===== src/rtl/sw_debounce.sv =====
// sw_debounce: synchronises and debounces eight switch code bits plus the enable switch.
// Each of the nine lanes has a 2-FF synchroniser and a mismatch counter. A new level is
// accepted only after it has held for DB_CYCLES consecutive synchronised cycles.
// o_chg is a registered one-cycle strobe that is high while a newly accepted level is
// first visible on the outputs.
module sw_debounce #(
   parameter int DB_CYCLES = 50000,
   parameter int CNT_W     = 16
) (
   input  logic       i_clk,
   input  logic       i_rst_n,
   input  logic [7:0] i_code,
   input  logic       i_en,
   output logic [7:0] o_code,
   output logic       o_en,
   output logic       o_chg
);

   localparam int LANES = 9;
   localparam logic [CNT_W-1:0] LP_LAST = CNT_W'(DB_CYCLES - 1);

   logic [LANES-1:0] w_raw;
   logic [LANES-1:0] w_q;
   logic [LANES-1:0] w_tog;
   logic             r_chg;

   // Reject parameter sets the counter cannot represent.
   if ((DB_CYCLES < 2) || ((64'd1 << CNT_W) <= 64'(DB_CYCLES - 1))) begin : g_bad_param
      $error("sw_debounce: DB_CYCLES must be >= 2 and fit in CNT_W bits");
   end

   // Lane b = 8 is the enable switch; lanes 0..7 are the code bits.
   assign w_raw = {i_en, i_code};

   genvar gi;
   for (gi = 0; gi < LANES; gi = gi + 1) begin : g_lane
      logic             r_s1;
      logic             r_s2;
      logic             r_q;
      logic [CNT_W-1:0] r_cnt;

      // Synchronise the raw bit, then count consecutive mismatches against the stable level.
      always_ff @(posedge i_clk) begin
         if (!i_rst_n) begin
            r_s1  <= 1'b0;
            r_s2  <= 1'b0;
            r_q   <= 1'b0;
            r_cnt <= '0;
         end else begin
            r_s1 <= w_raw[gi];
            r_s2 <= r_s1;
            if (r_s2 == r_q) begin
               r_cnt <= '0;
            end else if (r_cnt == LP_LAST) begin
               r_q   <= r_s2;
               r_cnt <= '0;
            end else begin
               r_cnt <= r_cnt + CNT_W'(1);
            end
         end
      end

      assign w_q[gi]   = r_q;
      // Marks the edge on which this lane's stable level will flip.
      assign w_tog[gi] = (r_s2 != r_q) && (r_cnt == LP_LAST);
   end

   // Strobe registered alongside the stable levels so it coincides with the new value.
   always_ff @(posedge i_clk) begin
      if (!i_rst_n) begin
         r_chg <= 1'b0;
      end else begin
         r_chg <= |w_tog;
      end
   end

   assign o_code = w_q[7:0];
   assign o_en   = w_q[8];
   assign o_chg  = r_chg;

endmodule

===== config.mk =====
export PLATFORM = asap7
export DESIGN_NAME = sw_debounce
export DESIGN_NICKNAME = d
export VERILOG_FILES = /design/src/rtl/sw_debounce.sv
export SDC_FILE = /design/constraint.sdc
export NUM_CORES = 1
export LEC_CHECK = 0
export BUFFER_PORTS_ARGS = -buffer_cell BUFx4_ASAP7_75t_R
export CAP_MARGIN = 20
export CORE_ASPECT_RATIO = 0.5
export CORE_MARGIN = 1.2
export CORE_UTILIZATION = 58
export CORNER = BC
export CTS_BUF_LIST = BUFx2_ASAP7_75t_R BUFx4_ASAP7_75t_R BUFx8_ASAP7_75t_R
export CTS_CLUSTER_DIAMETER = 5
export DETAILED_ROUTE_END_ITERATION = 10
export PLACE_DENSITY = 0.8
export SLEW_MARGIN = 20
export SYNTH_ARGS = -nofsm -noshare
export SYNTH_HDL_FRONTEND = slang
export SYNTH_SLANG_ARGS = --single-unit
export TNS_END_PERCENT = 100

===== constraint.sdc =====
# times in ps, capacitances in fF
create_clock -name i_clk -period 224 [get_ports i_clk]
set_input_delay 22.4 -clock i_clk [delete_from_list [all_inputs] [get_ports i_clk]]
set_output_delay 22.4 -clock i_clk [all_outputs]
set_load 0.5 [all_outputs]

Word level (Yosys, flattened, before mapping) --
Cells that the tools add are included.
Storage, ports and cells: bits of input ports 11, register bits 172, output and inout port bits 10
Cells by class: bitwise gates (word level) 10, add/subtract/negate cells 9, reduce and logical (&&, ||, !) cells 28, eq/ne operators 27
Operators by type and width (number):
- adder 16 x 1 -> 16 bit (second input constant) | 9
- equality test 16 bit (second input constant) | 9
- OR reduction 3 bit | 9
- AND reduction 2 bit | 9
- NOT 1 bit | 10
- equality test 1 bit | 9
- logical AND 1 bit | 9
- inequality test 1 bit | 9
- OR reduction 9 bit | 1

Logic depth before layout (Yosys ltp) --
word-level depth 3, depth in mapped cells 7, gate-level depth less buffers 5

Worst setup path after synthesis --
Ideal clock, no wire load.
kind register -> register, from register g_lane[6].r_cnt[0], to register g_lane[6].r_cnt[14], buffers on the path 0, period minus slack after synthesis 226.4 ps, stages on the path, launching flop included 6, path slack -2.4 ps, arrival 211.4 ps, data required time 209.0 ps, cell sequence DFFHQNx1 -> OR5x1 -> OR5x1 -> OR4x1 -> XOR2x2 -> AND2x2
On the way: longest elaborated chain between the ends 2, elaborated cells on any way between the ends 3, classes of those cells 1 x add/sub; 1 x eq/ne; 1 x reduce/logical
Ends and longest elaborated chain:
- from (decl) | RTL line 40 | logic [CNT_W-1:0] r_cnt;
- from (signal assigned) | RTL line 58 | r_cnt <= r_cnt + CNT_W'(1);
- branches (longest 2 deep; another with adder 16 x 1 -> 16 bit)
Parallel ways; which one is timed is not known. A chain may end at the register's enable or synchronous reset.

Worst setup path in the final report --
from register g_lane[6].r_cnt[2], to register g_lane[6].r_cnt[7]
Same word-level chain as after synthesis.

==> reports/qor.yml <==
power_and_ir_drop:
  max-vdd-ir-drop_mv: 6.08
  p_leak_nw: 76.8
  powerDensity_mw_per_mm2: 17300
finish:
  nNetsFinal: 882
  finalInstanceArea_sq_um: 119
  diodes: 0
  syn2layout_area_growth_pct: 11.3
  final_layout_size_suffix_gt1_share_pct: 27.4
  fillers: 811
  final_util_pct: 67.5
logic_synthesis:
  synth_largest_area_cell: "DFFHQNx1"
  synth-seq-cells: 172
  ys_warn_count: 1
  yosysUniqueCellTypes: 27
  syn_avg_cell_area_sq_um: 0.135
  yosys-top-cells-area: "DFFHQNx1, AND3x1, NAND2x1, AND2x2, OR3x1"
  synth_fp_nets: 800
  yosysTopAreaCellShare_pct: 47.1
  ys_seq_area_share_pct: 47.1
  synthCells: 789
  synthesis.area_sq_um: 106
detailed_routing:
  drc: 0
  wl_m3_um: 745
  vias: 6724
  via_per_inst: 7.07
  first_pass_iters: 4
  wl_um: 1570
  drtAntennaViolNets: 0
  wl_m4_um: 103
  m2_length_um: 693
  drt_iter0_markers: 207
  wl_per_cell_um: 1.65
clock_tree:
  post-cts-setup-buffers: 0
  cts_tree: "built"
  post_cts_resized: 0
  holdBufCountCts: 18
  path_clk_slew_ps: 15
  cts-root-buf: "BUFx4"
  cts_inserted_buffers: 17
  htreeDepth: 4
  clk_latency_ps: 59
  cts_buffer_depth: 2
  numClockSinks: 172
global_route:
  grt_pass1_vias: 6405
  grt_max_degree: 41
  track_usage_pct: 7.47
  grt_pass1_wl_um: 2670
  grt_remaining_overflow: 0
floorplanning:
  die_x_um: 21.6
  die_area_sq_um: 258
  fp-row-count: 34
  coreArea_sq_um: 175
  die_h_um: 12.0
  io_pins: 21
  start_util_pct: 60.7
timing:
  hold_slack_ps: 2.27
  slew_viol_final: 0
  rsz0062_at_grt: "false"
  period_needed_ps: 219
  finalWorstSetupSlack_ps: 4.97
  hold_violations: 0
  finalCritPeriodShare_pct: 97.8
  fmax_mhz: 4570
  finalSetupViolations: 0
  fin_tns_setup_ps: 0
  worst_pin_slew_ps: 80.3
  max_slew_margin_pct: 74.9
  fin_skew_ps: 4.63
worst_hold_path:
  hold_path_class: "in -> reg"
  hold_start: "i_rst_n"
  hold_end: "g_lane[3].r_cnt[3]"
  min_path_cells: 2
placement:
  gp_congestion: 0.561
  dpl.hpwl_um: 1080
  portBuffers: 20
  dpl_cell_area_sq_um: 113
  dp_slack_ps: 5.48
run:
  maxCapViolations: 0
setup_path:
  worstRegToRegCells: 5
  worst-setup-path-type: "reg -> reg"
  critPathLaunchType: "flip-flop"
  crit_required_ps: 279
  timing.rr.end: "g_lane[6].r_cnt[7]"
  crit_fanout: 16
  end_kind: "flip-flop"
  reg2reg_setup_slack_ps: 5
  worstPathArrival_ps: 274
  r2r_start: "g_lane[6].r_cnt[2]"
status:
  outcome: "completed"
==> cells in the final DEF, fill, tap and decap left out, types with 2 or more instances in the layout <==
cell type / instances
INVx6: 2
NOR3x1: 4
OA211x2: 10
NAND3x1: 2
NOR2x1: 14
XOR2x2: 23
INVx4: 4
AND4x1: 19
DFFHQNx1: 170
BUFx8: 16
AND2x2: 50
BUFx4: 21
BUFx2: 24
BUFx6f: 3
OA21x2: 2
NAND2x1: 113
DFFHQNx2: 2
XNOR2x1: 3
BUFx3: 41
OAI21x1: 13
OR2x2: 28
INVx5: 3
OR3x1: 49
AND3x1: 124
INVx1: 65
OR5x1: 25
AND5x1: 5
XNOR2x2: 6
INVx3: 3
OR4x1: 33
==> state kept, by name (all words and copies together) (netlist names) <==
signal,flops
g_lane.r_cnt,144
g_lane.r_s1,9
g_lane.r_s2,9
g_lane.r_q,8
o_chg,1
o_en,1
==> metrics by stage <==
| stage | power (W) | cells |
|---|---|---|
| floorplan | 0.00124 | 789 |
| global placement | 0.00125 | 897 |
| detailed placement | 0.00125 | 897 |
| CTS | 0.00206 | 946 |
| global route | 0.00209 | 951 |
| finish | 0.00205 | 951 |
==> cells by family after synthesis <==
kind of cell	Yosys count	share of synthesized area (%)
buffers and inverters	89	4.38
AND/OR/NAND/NOR	467	40.4
AO/OA/AOI/OAI	29	3.27
flip-flops	172	47.1
XOR/XNOR	32	4.86
==> worst max-delay path, cell delays in order, from the launching register on <==
cell and delay [ps]:
DFFHQNx1 46, OR4x1 36, OR4x1 33, OR3x1 27
AND3x1 41, AND2x2 29
==> synth_stat cells (all sizes together) <==
library cell / count
AND2: 51
AND5: 5
NAND3: 2
DFFHQN: 172
NOR2: 14
AO21: 1
AND3: 124
NOR3: 4
OA21: 2
OA31: 1
BUF: 24
OR2: 28
AO222: 1
OR4: 33
XOR2: 23
AO32: 1
AND4: 19
OR3: 49
XNOR2: 9
OR5: 25
NAND2: 113
INV: 65
OA211: 10
OAI21: 13
==> cell type report <==
type / instances / area (sq um) / share of cell area [%]
Multi-Input combinational cell: 528 / 51.6 / 43.6
Sequential cell: 172 / 50.2 / 42.3
Timing Repair Buffer: 87 / 7.74 / 6.53
Clock buffer: 18 / 2.97 / 2.51
Inverter: 65 / 2.84 / 2.40
Tap cell: 68 / 1.98 / 1.67
Clock inverter: 13 / 1.17 / 0.984
==> power by group <==
| group | total [W] | internal, W | switching, W | leakage, nW |
|---|---|---|---|---|
| logic | 0.0000525 | 0.0000293 | 0.0000231 | 45.0 |
| clock network | 0.000833 | 0.000377 | 0.000455 | 3.44 |
| registers | 0.00117 | 0.00116 | 0.00000428 | 28.4 |
==> layer usage <==
layer	track usage, %	vias up	share of wire (%)
M1	-	2864	-
M2	18.1	3607	44
M3	14.2	217	48
M4	2.71	36	6.6
M5	1.52	0	1.5
M6	0	0	0
M7	0	-	0
==> how the worst max path moves through the flow <==
stage	start	to	slack, ps	cells after the start
after floorplan	g_lane[6].r_cnt[0]	g_lane[6].r_cnt[14]	-2	5
after global placement	g_lane[6].r_cnt[2]	g_lane[6].r_cnt[1]	8	5
after detailed placement	g_lane[6].r_cnt[2]	g_lane[6].r_cnt[14]	5	5
after CTS	g_lane[6].r_cnt[2]	g_lane[6].r_cnt[7]	6	5
after global routing	g_lane[6].r_cnt[2]	g_lane[6].r_cnt[7]	0.5	5
final	g_lane[6].r_cnt[2]	g_lane[6].r_cnt[7]	5	5
(Power assumes the default switching activity.)
